<file path="config.mk">
export PLATFORM = ihp-sg13g2
export DESIGN_NAME = store_unit
export DESIGN_NICKNAME = d
export VERILOG_FILES = /design/src/rtl/store_unit.sv
export SDC_FILE = /design/constraint.sdc
export NUM_CORES = 1
export LEC_CHECK = 0
export ABC_AREA = 1
export BUFFER_PORTS_ARGS = -buffer_cell sg13g2_buf_2
export CELL_PAD_IN_SITES_DETAIL_PLACEMENT = 2
export CELL_PAD_IN_SITES_GLOBAL_PLACEMENT = 2
export CORE_ASPECT_RATIO = 1.4
export CORE_MARGIN = 20
export CORE_UTILIZATION = 33
export CTS_CLUSTER_SIZE = 5
export DETAILED_ROUTE_END_ITERATION = 6
export PLACE_DENSITY_LB_ADDON = 0.1
export REMOVE_ABC_BUFFERS = 1
export SLEW_MARGIN = 10
export SYNTH_ARGS = -nofsm -noshare
export SYNTH_HDL_FRONTEND = slang
export SYNTH_SLANG_ARGS = --single-unit
</file>
<file path="constraint.sdc">
create_clock -name clk_i -period 1.4 [get_ports clk_i]
set_input_delay 0.07 -clock clk_i [delete_from_list [all_inputs] [get_ports clk_i]]
set_output_delay 0.07 -clock clk_i [all_outputs]
set_load 0.02 [all_outputs]
</file>
<file path="src/rtl/store_unit.sv">
// RV32 store unit: formats SB/SH/SW data and strobes, issues one write to data memory and waits for its response.
// Optional STORE_TIMEOUT_EN macro adds a watchdog that completes a stuck store with err_o after TIMEOUT_CYCLES.
module store_unit #(
    parameter int TIMEOUT_CYCLES = 255
) (
    input  logic        clk_i,
    input  logic        rst_i,
    input  logic        store_req_i,
    input  logic [31:0] addr_i,
    input  logic [31:0] wdata_i,
    input  logic [2:0]  store_size_onehot,
    output logic        misaligned_store,
    output logic        busy_o,
    output logic        done_o,
    output logic        err_o,
    output logic        mem_wvalid_o,
    input  logic        mem_wready_i,
    output logic [31:0] mem_waddr_o,
    output logic [31:0] mem_wdata_o,
    output logic [3:0]  mem_wstrb_o,
    input  logic        mem_bvalid_i,
    input  logic        mem_berr_i
);

    typedef enum logic [1:0] {
        S_IDLE,
        S_ISSUE,
        S_RESP
    } state_t;

    state_t      state, state_next;
    logic        is_byte, is_half, is_word;
    logic [3:0]  strb_fmt;
    logic [31:0] data_fmt;
    logic        accept, complete, timeout, timeout_fire;
    logic        done_next, err_next;

    // Lowest set size bit wins, so malformed multi-hot sizes still decode to one width.
    assign is_byte = store_size_onehot[0];
    assign is_half = store_size_onehot[1] & ~store_size_onehot[0];
    assign is_word = store_size_onehot[2] & ~|store_size_onehot[1:0];

    assign misaligned_store = (is_half & addr_i[0]) | (is_word & |addr_i[1:0]);

    always_comb begin
        // NOTE: every output of a combinational block gets a default first; a missed branch would infer a latch.
        strb_fmt = 4'h0;
        data_fmt = 32'h0;
        if (is_byte) begin
            strb_fmt = 4'h1 << addr_i[1:0];
            data_fmt = {4{wdata_i[7:0]}};
        end else if (is_half) begin
            strb_fmt = 4'h3 << {addr_i[1], 1'b0};
            data_fmt = {2{wdata_i[15:0]}};
        end else if (is_word) begin
            strb_fmt = 4'hf;
            data_fmt = wdata_i;
        end
    end

    always_comb begin
        state_next = state;
        accept     = 1'b0;
        complete   = 1'b0;
        unique case (state)
            S_IDLE: begin
                if (store_req_i && (is_byte || is_half || is_word) && !misaligned_store) begin
                    accept     = 1'b1;
                    state_next = S_ISSUE;
                end
            end
            S_ISSUE: begin
                // A response before the request is accepted cannot belong to it and is ignored.
                if (mem_wready_i) begin
                    if (mem_bvalid_i) begin
                        complete   = 1'b1;
                        state_next = S_IDLE;
                    end else begin
                        state_next = S_RESP;
                    end
                end
            end
            S_RESP: begin
                if (mem_bvalid_i) begin
                    complete   = 1'b1;
                    state_next = S_IDLE;
                end
            end
            default: state_next = S_IDLE;
        endcase
        timeout_fire = timeout & ~complete;
        if (timeout_fire) begin
            state_next = S_IDLE;
        end
        done_next = complete | timeout_fire;
        err_next  = (complete & mem_berr_i) | timeout_fire;
    end

`ifdef STORE_TIMEOUT_EN
    localparam int CNT_W = $clog2(TIMEOUT_CYCLES + 1);

    logic [CNT_W-1:0] to_cnt;

    always_ff @(posedge clk_i) begin
        if (rst_i) begin
            to_cnt <= '0;
        end else if (accept) begin
            to_cnt <= '0;
        end else if (state != S_IDLE) begin
            to_cnt <= to_cnt + CNT_W'(1);
        end
    end

    assign timeout = (state != S_IDLE) && (to_cnt == CNT_W'(TIMEOUT_CYCLES - 1));
`else
    assign timeout = 1'b0;
`endif

    always_ff @(posedge clk_i) begin
        // NOTE: state is updated with non-blocking assignments so every register samples pre-edge values.
        if (rst_i) begin
            state       <= S_IDLE;
            done_o      <= 1'b0;
            err_o       <= 1'b0;
            mem_waddr_o <= 32'h0;
            mem_wdata_o <= 32'h0;
            mem_wstrb_o <= 4'h0;
        end else begin
            state  <= state_next;
            done_o <= done_next;
            err_o  <= err_next;
            if (accept) begin
                mem_waddr_o <= {addr_i[31:2], 2'b00};
                mem_wdata_o <= data_fmt;
                mem_wstrb_o <= strb_fmt;
            end
        end
    end

    assign busy_o       = (state != S_IDLE);
    assign mem_wvalid_o = (state == S_ISSUE);

endmodule

</file>
==> results.py, run 1 <==
metrics = {
    "setup_path": {
        "r2r_end": "mem_waddr_o[27]$_SDFFE_PP0P_",
        "crit_required_ps": 1580,
        "cp-end-kind": "register",
        "path_buf_inv": 4,
        "cpPeakStageDelay_ps": 220,
        "crit_type": "register to register",
        "reg2reg_slack_ps": 160,
        "cpMostUsedCell": "buf_2",
        "slowest_stage": "dfrbpq_1",
        "path_cells": "nor2_2, buf_2, buf_4, buf_2, buf_1, nand4_1, nand2_1, nor2_1",
        "cp_max_fo": 8,
        "reg2reg_depth": 8,
        "crit_family": "buffers and inverters",
        "cp.arrival_ps": 1420,
        "start_kind": "register",
        "rr_startpoint": "state[1]$_SDFFE_PP0P_",
    },
    "floorplan": {
        "dieArea_um2": 36500,
        "num_rows": 46,
        "tap_cells": 0,
        "pin_count": 146,
        "die_w_um": 167,
        "start_util_pct": 34.0,
        "fp.dieH_um": 218,
        "coreArea_um2": 22000,
    },
    "layout": {
        "final_nets": 908,
        "drive_gt1_share_pct": 21.6,
        "area_growth_pct": 37.4,
        "diodes": 0,
        "fillerInstances": 1573,
        "instances_no_fill": 843,
    },
    "drt": {
        "drt-metal2-wl_um": 12100,
        "drc": 0,
        "dr.pass1.iters": 4,
        "drtIter0Drc": 114,
        "wl_metal3_um": 9550,
        "routed_wl_um": 21900,
        "ant_nets": 0,
        "wl_per_cell_um": 25.9,
        "wl_metal4_um": 172,
        "vias_per_cell": 4.99,
        "routed-via-count": 4203,
    },
    "sta": {
        "layout_setup_ws_ps": 159,
        "finalMaxSlewViolations": 0,
        "worst_pin_slew_ps": 307,
        "drv_fanout": 1,
        "finClkSkew_ps": 3.48,
        "hold_violations": 0,
        "setup_viol_count_final": 0,
        "timing.slew.headroom_pct": 87.7,
        "rsz0062_at_grt": "false",
        "fmax_ghz": 0.806,
        "setup_tns_ps": 0,
        "fin_crit_sh_pct": 88.6,
        "fin_crit_ps": 1240,
    },
    "pwr": {
        "power_mw": 6.43,
        "p_leak_nw": 756,
        "ir_drop_mv": 10.3,
        "cellPowerDensity_nw_per_um2": 624,
    },
    "clock_network": {
        "clk_latency_ps": 300,
        "clock_path_buffers": 2,
        "postCtsSetupBuffers": 0,
        "cts-buffers-inserted": 17,
        "clkSlewWorstSetupHoldPaths_ps": 30,
        "htree_levels": 4,
        "cts_tree": "built",
        "cts_root_buf": "buf_8",
        "cts_num_sinks": 70,
    },
    "min_path": {
        "worstHoldPathType": "input port to register",
        "hold_start": "addr_i[28]",
        "min_to": "mem_waddr_o[28]$_SDFFE_PP0P_",
        "whs_path_depth": 5,
    },
    "logic_synthesis": {
        "ys_top_cells_by_count": "126 x nand2_1, 82 x inv_1, 70 x dfrbpq_1, 61 x nor2_1, 53 x nor2b_1",
        "netlist_area_um2": 7490,
        "avgSynthCellArea_um2": 13.2,
        "ys_seq_elements": 70,
        "synthCells": 569,
        "yosysTopAreaCell": "dfrbpq_1",
        "synth_top_area_share_pct": 45.8,
        "ys_top_cells_by_area": "dfrbpq_1 46%, nand2_1 12%, nor2b_1 6.4%",
        "yosysUniqueCellTypes": 22,
        "yosys_warnings": 1,
        "yosysMostFrequentCell": "nand2_1",
        "ys_seq_area_share_pct": 45.8,
        "synthFlopType": "dfrbpq_1",
    },
    "flow_run": {
        "maxCapViolations": 0,
    },
    "grt": {
        "grt_pass1_wl_um": 33700,
        "antenna_found_initial": 0,
        "grt_overflow": 0,
        "grt_usage_pct": 8.23,
        "grt_pass1_vias": 4762,
        "grt_start_max_net_pins": 17,
    },
    "run_status": {
        "violations": "fanout limit",
        "status": "finished with violations",
    },
    "place": {
        "dp.cells": 810,
        "gp_congestion": 0.560,
        "pre_cts_slack_ps": -26.2,
        "io_buffers": 143,
        "dp_hpwl_um": 17900,
    },
}
-- report_power, final --
part           internal, mW  total [mW]  switching (mW)
clock                  1.73        2.48           0.751
combinational         0.382       0.946           0.563
sequential             2.94        3.00          0.0616
total                  5.05        6.43            1.38
-- worst max-delay path by stage --
stage                                startpoint                           end  cells past startpoint
after floorplan           state[1]$_SDFFE_PP0P_   mem_wdata_o[0]$_SDFFE_PP0P_                      5
after global placement                addr_i[1]   mem_waddr_o[6]$_SDFFE_PP0P_                     10
after detailed placement  state[1]$_SDFFE_PP0P_   mem_waddr_o[7]$_SDFFE_PP0P_                      8
after CTS                 state[1]$_SDFFE_PP0P_                        busy_o                      6
after global routing      state[1]$_SDFFE_PP0P_   mem_waddr_o[7]$_SDFFE_PP0P_                      8
final                     state[1]$_SDFFE_PP0P_  mem_waddr_o[27]$_SDFFE_PP0P_                      8
-- cell families (layout without fill, tap and decap cells) --
logic type	after synthesis	count (layout)	synth area share, %
DFF	70	70	45.8
AOI/OAI and AO/OA	51	51	6.18
buffers and inverters	126	330	12.8
other	2	72	0.194
and+or+nand+nor	320	320	35.1
-- sequential cells by signal, indices dropped and copies added, names as in the netlist --
name / cells
mem_wdata_o: 32
mem_waddr_o: 30
mem_wstrb_o: 4
state: 2
done_o: 1
err_o: 1
-- metrics by stage --
stage | util, % | hold WS [ps] | cell area (µm²)
after floorplan | - | 123 | 7500
after global placement | 42.6 | 199 | 9380
after detailed placement | 42.6 | 204 | 9380
after CTS | 46.7 | 40.7 | 10300
after global routing | 46.7 | 54.1 | 10300
final | 46.7 | 51.5 | 10300
-- worst reg2reg max path, stage by stage (launching register included) --
cell	delay, ps
dfrbpq_1	220
nor2_2	110
buf_2	110
buf_4	100
buf_2	140
buf_1	170
nand4_1	170
nand2_1	70
nor2_1	30
-- placed cells by master, fill, tap and decap left out, drive strengths merged --
cell type    count
a21oi           41
and2             1
buf            231
dfrbpq          70
dlygate4sd3      6
inv             93
nand2          127
nand2b           1
nand3           41
nand4           30
nor2            63
nor2b           54
nor3             3
o21ai           10
tiehi           70
tielo            2
-- timing repair --
item,4_1_cts,5_1_grt
hold buffers,6,0
endpoints found under the hold margin,4,0
endpoints found under the setup margin,3,9
resized for setup,1,1
pin swaps,0,0
-- final cells by class --
| class | instances | area (µm²) | share of cell area [%] |
|---|---|---|---|
| timing repair buffer | 220 | 1980 | 19.3 |
| sequential | 70 | 3430 | 33.3 |
| clock inverter | 10 | 54.4 | 0.529 |
| inverter | 83 | 457 | 4.44 |
| tie | 72 | 523 | 5.08 |
| clock buffer | 17 | 749 | 7.28 |
| multi-input combinational | 371 | 3090 | 30.1 |
-- layer usage --
layer / up-vias / GRT usage [%] / part of all wire, %
Metal1: 2281 / - / -
Metal2: 1895 / 21.3 / 56
Metal3: 27 / 12.6 / 44
Metal4: 0 / 0 / 0.79
Metal5: - / 0 / 0
(Power assumes the default switching activity.)
==> inputs of run 2 (changes only) <==
--- a/config.mk
+++ b/config.mk
@@ -9,7 +9,6 @@
 export BUFFER_PORTS_ARGS = -buffer_cell sg13g2_buf_2
 export CELL_PAD_IN_SITES_DETAIL_PLACEMENT = 2
 export CELL_PAD_IN_SITES_GLOBAL_PLACEMENT = 2
-export CORE_ASPECT_RATIO = 1.4
 export CORE_MARGIN = 20
 export CORE_UTILIZATION = 33
 export CTS_CLUSTER_SIZE = 5
==> constraint.sdc (replaced) <==
create_clock -name clk_i -period 1.51 [get_ports clk_i]
set_input_delay 0.0755 -clock clk_i [delete_from_list [all_inputs] [get_ports clk_i]]
set_output_delay 0.0755 -clock clk_i [all_outputs]
set_load 0.02 [all_outputs]
==> results.py, run 2 (same netlist as run 1, synthesis figures left out) <==
metrics = {
    "run_status": {
        "status": "finished with violations",
        "violations": "fanout limit",
    },
    "setup_path": {
        "cp-end-kind": "register",
        "crit_required_ps": 1690,
        "start_kind": "register",
        "rr_startpoint": "state[1]$_SDFFE_PP0P_",
        "cp.arrival_ps": 1510,
        "crit_type": "register to register",
        "r2r_end": "mem_wdata_o[30]$_SDFFE_PP0P_",
        "cp_max_fo": 8,
        "reg2reg_depth": 6,
        "reg2reg_slack_ps": 190,
    },
    "sta": {
        "worst_pin_slew_ps": 289,
        "rsz0062_at_grt": "false",
        "fin_crit_sh_pct": 87.6,
        "hold_violations": 0,
        "fin_crit_ps": 1320,
        "finClkSkew_ps": 3.76,
        "fmax_ghz": 0.756,
        "setup_tns_ps": 0,
        "timing.slew.headroom_pct": 88.5,
        "layout_setup_ws_ps": 187,
        "setup_viol_count_final": 0,
        "finalMaxSlewViolations": 0,
        "drv_fanout": 1,
    },
    "pwr": {
        "cellPowerDensity_nw_per_um2": 581,
        "p_leak_nw": 773,
        "ir_drop_mv": 10.9,
    },
    "layout": {
        "final_nets": 900,
        "regMostFlops": "mem_wdata_o",
        "fillerInstances": 1560,
        "final_common_cell": "buf_2",
        "area_growth_pct": 36.0,
        "diodes": 0,
        "largest_register_ffs": 32,
        "reg.largest.list": "mem_wdata_o (32), mem_waddr_o (30), mem_wstrb_o (4)",
        "drive_gt1_share_pct": 21.2,
        "final_cell_mix": "153 x buf_2, 126 x nand2_1, 92 x inv_1",
    },
    "grt": {
        "grt_overflow": 0,
        "grt_pass1_vias": 4662,
        "grt_start_max_net_pins": 17,
        "antenna_found_initial": 0,
        "grt_usage_pct": 8.07,
        "grt_pass1_wl_um": 32800,
    },
    "drt": {
        "wl_per_cell_um": 25.7,
        "drc": 0,
        "vias_per_cell": 5.05,
        "drtIter0Drc": 168,
        "dr.pass1.iters": 4,
        "wl_metal3_um": 9320,
        "routed-via-count": 4217,
        "routed_wl_um": 21500,
        "wl_metal4_um": 201,
        "drt-metal2-wl_um": 11900,
        "ant_nets": 0,
    },
    "clock_network": {
        "cts_root_buf": "buf_8",
        "cts_tree": "built",
        "postCtsSetupBuffers": 0,
        "clock_path_buffers": 2,
        "cts-buffers-inserted": 17,
        "htree_levels": 4,
        "clkSlewWorstSetupHoldPaths_ps": 30,
        "cts_num_sinks": 70,
        "clk_latency_ps": 300,
    },
    "floorplan": {
        "dieArea_um2": 36400,
        "num_rows": 39,
        "die_w_um": 191,
        "tap_cells": 0,
        "start_util_pct": 33.8,
        "coreArea_um2": 22100,
        "pin_count": 146,
        "fp.dieH_um": 191,
    },
    "min_path": {
        "min_to": "mem_waddr_o[11]$_SDFFE_PP0P_",
        "worstHoldPathType": "input port to register",
        "hold_start": "addr_i[11]",
        "whs_path_depth": 5,
    },
    "place": {
        "dp_hpwl_um": 17600,
        "pre_cts_slack_ps": 92.1,
        "io_buffers": 143,
        "gp_congestion": 0.550,
    },
    "flow_run": {
        "maxCapViolations": 0,
    },
}
[run 2: changes by cell type in the layout (fill, tap and decap cells not counted)]
cell           previous run  this run
buf_1                    55        52
buf_4                     3         1
buf_2                   154       153
buf_8                     3         2
dlygate4sd3_1             6         5
nor2_1                   60        61
nor2_2                    3         2
[run 2: per-layer routing]
layer | global-route usage (%) | vias up | part of all wire, %
Metal5 | 0 | - | 0
Metal3 | 12.4 | 24 | 43
Metal4 | 0 | 0 | 0.94
Metal2 | 20.8 | 1917 | 56
Metal1 | - | 2276 | -
[run 2: layout make-up]
cell class / count / area, µm² / share of cell area (%)
Clock buffer: 17 / 749 / 7.36
Clock inverter: 10 / 54.4 / 0.534
Inverter: 83 / 457 / 4.49
Multi-Input combinational cell: 371 / 3090 / 30.3
Sequential cell: 70 / 3430 / 33.7
Tie cell: 72 / 523 / 5.13
Timing Repair Buffer: 212 / 1890 / 18.5
[run 2: worst max path at each step]
stage / from / end / slack, ps / cells after the start
detailed placement: state[1]$_SDFFE_PP0P_ / mem_waddr_o[21]$_SDFFE_PP0P_ / 90 / 7
global placement: state[1]$_SDFFE_PP0P_ / mem_wdata_o[8]$_SDFFE_PP0P_ / 180 / 6
finish: state[1]$_SDFFE_PP0P_ / mem_wdata_o[30]$_SDFFE_PP0P_ / 190 / 6
CTS: state[1]$_SDFFE_PP0P_ / mem_waddr_o[21]$_SDFFE_PP0P_ / 70 / 7
floorplan: state[1]$_SDFFE_PP0P_ / mem_wdata_o[0]$_SDFFE_PP0P_ / -2360 / 5
global route: state[1]$_SDFFE_PP0P_ / mem_waddr_o[21]$_SDFFE_PP0P_ / 20 / 7
[run 2: worst max-delay path, cell delays in order (launching register included)]
cell and delay (ps):
dfrbpq_1 200, nor2_1 150, buf_1 210, buf_1 220, buf_1 210, nand3_1 130, nor2b_1 90
[run 2: repair_timing]
item | in CTS | in global routing
hold buffers | 5 | 0
setup endpoints to repair | 0 | 3
gates resized for setup | 0 | 1
endpoints found under the hold margin | 4 | 0
[run 2: metrics by stage]
stage / hold slack, ps / util (%) / instance area [µm²] / power (mW) / cells
floorplan: 128 / - / 7500 / 3.27 / 596
global placement: 210 / 42.0 / 9300 / 3.63 / 803
detailed placement: 208 / 42.0 / 9300 / 3.66 / 803
CTS: 41.8 / 46.0 / 10200 / 5.99 / 835
global route: 52.1 / 46.0 / 10200 / 6.18 / 835
finish: 51.2 / 46.0 / 10200 / 5.92 / 835
[run 2: power by group]
group          internal (mW)  switching (mW)  total [mW]
combinational          0.343           0.513       0.856
clock                   1.60           0.685        2.29
sequential              2.72          0.0558        2.78
total                   4.67            1.25        5.92
==> inputs of run 3 (changes only) <==
--- a/config.mk
+++ b/config.mk
@@ -13,7 +13,7 @@
 export CORE_UTILIZATION = 33
 export CTS_CLUSTER_SIZE = 5
 export DETAILED_ROUTE_END_ITERATION = 6
-export PLACE_DENSITY_LB_ADDON = 0.1
+export PLACE_DENSITY = 0.87
 export REMOVE_ABC_BUFFERS = 1
 export SLEW_MARGIN = 10
 export SYNTH_ARGS = -nofsm -noshare
==> results.py, run 3 (same netlist as run 1, synthesis figures left out) <==
metrics = {
    "flow_run": {
        "maxCapViolations": 0,
    },
    "clock_network": {
        "clkSlewWorstSetupHoldPaths_ps": 30,
        "cts_root_buf": "buf_8",
        "clock_path_buffers": 2,
        "htree_levels": 4,
        "cts-buffers-inserted": 17,
        "postCtsSetupBuffers": 0,
        "clk_latency_ps": 310,
        "cts_num_sinks": 70,
        "cts_tree": "built",
    },
    "sta": {
        "timing.slew.headroom_pct": 89.1,
        "finClkSkew_ps": 14.4,
        "rsz0062_at_grt": "false",
        "fin_crit_ps": 1260,
        "setup_viol_count_final": 0,
        "finalMaxSlewViolations": 0,
        "fin_crit_sh_pct": 83.8,
        "layout_setup_ws_ps": 245,
        "worst_pin_slew_ps": 272,
        "drv_fanout": 1,
        "fmax_ghz": 0.791,
        "hold_violations": 0,
    },
    "grt": {
        "antenna_found_initial": 0,
        "grt_pass1_vias": 4751,
        "grt_overflow": 0,
        "grt_start_max_net_pins": 17,
        "grt_pass1_wl_um": 34300,
        "grt_usage_pct": 8.47,
    },
    "setup_path": {
        "cpPeakStageDelay_ps": 230,
        "crit_type": "register to output pin",
        "cp_max_fo": 8,
        "start_kind": "register",
        "slowest_stage": "nor2_1",
        "cp.arrival_ps": 1190,
        "path_buf_inv": 4,
        "crit_family": "buffers and inverters",
        "path_cells": "nor2_1, buf_8, buf_1, inv_1, buf_2",
        "cp-end-kind": "output pin",
        "crit_required_ps": 1430,
    },
    "pwr": {
        "power.share.clock_pct": 38.6,
        "intPower_mw": 4.67,
        "swShare_pct": 21.5,
        "combPwrFrac_pct": 14.7,
        "p_leak_nw": 772,
        "cellPowerDensity_nw_per_um2": 583,
        "seqPwrFrac_pct": 46.7,
        "power_mw": 5.95,
        "p_sw_mw": 1.28,
        "ir_drop_mv": 10.0,
    },
    "drt": {
        "routed_wl_um": 22600,
        "ant_nets": 0,
        "wl_per_cell_um": 26.9,
        "vias_per_cell": 5.13,
        "routed-via-count": 4296,
        "drtIter0Drc": 118,
        "drc": 0,
        "dr.pass1.iters": 4,
    },
    "run_status": {
        "status": "finished with violations",
        "violations": "fanout limit",
    },
    "place": {
        "io_buffers": 143,
        "pre_cts_slack_ps": 204,
        "placedInstanceArea_um2": 9320,
        "dp_hpwl_um": 18100,
        "gp_congestion": 0.562,
    },
    "layout": {
        "final_cell_mix": "148 x buf_2, 126 x nand2_1, 92 x inv_1",
        "regMostFlops": "mem_wdata_o",
        "finalInstanceArea_um2": 10200,
        "largest_register_ffs": 32,
        "area_growth_pct": 36.3,
        "diodes": 0,
        "utilization_pct": 46.1,
        "final_common_cell": "buf_2",
        "final_nets": 903,
        "reg.largest.list": "mem_wdata_o (32), mem_waddr_o (30), mem_wstrb_o (4)",
        "drive_gt1_share_pct": 20.5,
    },
    "floorplan": {
        "coreArea_um2": 22100,
        "fp.dieH_um": 191,
        "num_rows": 39,
        "start_util_pct": 33.8,
        "die_w_um": 191,
        "dieArea_um2": 36400,
        "pin_count": 146,
        "tap_cells": 0,
    },
    "min_path": {
        "worstHoldPathType": "input port to register",
    },
}
[run 3: changes by cell type in the layout (fill, tap and decap cells not counted)]
cell	before	now
buf_8	2	3
buf_4	1	0
buf_2	153	148
buf_1	52	60
[run 3: worst paths after layout]
path                            cells past startpoint  slack, ps                    startpoint                      endpoint
worst min-delay path                                5         50                    addr_i[21]  mem_waddr_o[21]$_SDFFE_PP0P_
worst max-delay path                                5        250         state[1]$_SDFFE_PP0P_                        busy_o
worst min register to register                      2        290  mem_waddr_o[28]$_SDFFE_PP0P_  mem_waddr_o[28]$_SDFFE_PP0P_
worst max register to register                      7        270         state[1]$_SDFFE_PP0P_   mem_wdata_o[0]$_SDFFE_PP0P_
[run 3: what timing repair did]
action | CTS | global route
gates resized for setup | 0 | 0
hold buffers | 5 | 0
hold endpoints to repair | 4 | 0
[run 3: worst min-delay path: stages]
cell     delay, ps
buf_2           50
inv_1           30
nand4_1         40
nand2_1         50
nor2_1          50
[run 3: layout make-up]
type,instances,area (µm²)
Fill cell,1583,11900
Timing Repair Buffer,215,1910
Inverter,83,457
Sequential cell,70,3430
Clock buffer,17,749
Clock inverter,10,54.4
Multi-Input combinational cell,371,3090
Tie cell,72,523
[run 3: power groups by stage]
stage	Sequential [mW]	Combinational (mW)	Clock (mW)
2_1_floorplan	2.88	0.388	0
3_3_place_gp	2.80	0.829	0
3_5_place_dp	2.81	0.865	0
4_1_cts	2.79	0.884	2.33
5_1_grt	2.80	0.976	2.42
6_report	2.78	0.874	2.30
[run 3: stage by stage]
step	hold slack [ps]	setup TNS [ps]	instances
2_1_floorplan	128	-118980	596
3_5_place_dp	217	0	806
5_1_grt	55.3	0	838
6_report	52.7	0	838
4_1_cts	41.5	0	838
3_3_place_gp	214	0	806
[run 3: routing by layer]
layer,share of wire (%),wire (µm),global-route usage (%)
Metal2,54,12200,21.6
Metal3,44,10000,13.2
Metal4,1.6,359,0.111
Metal5,0,0,0
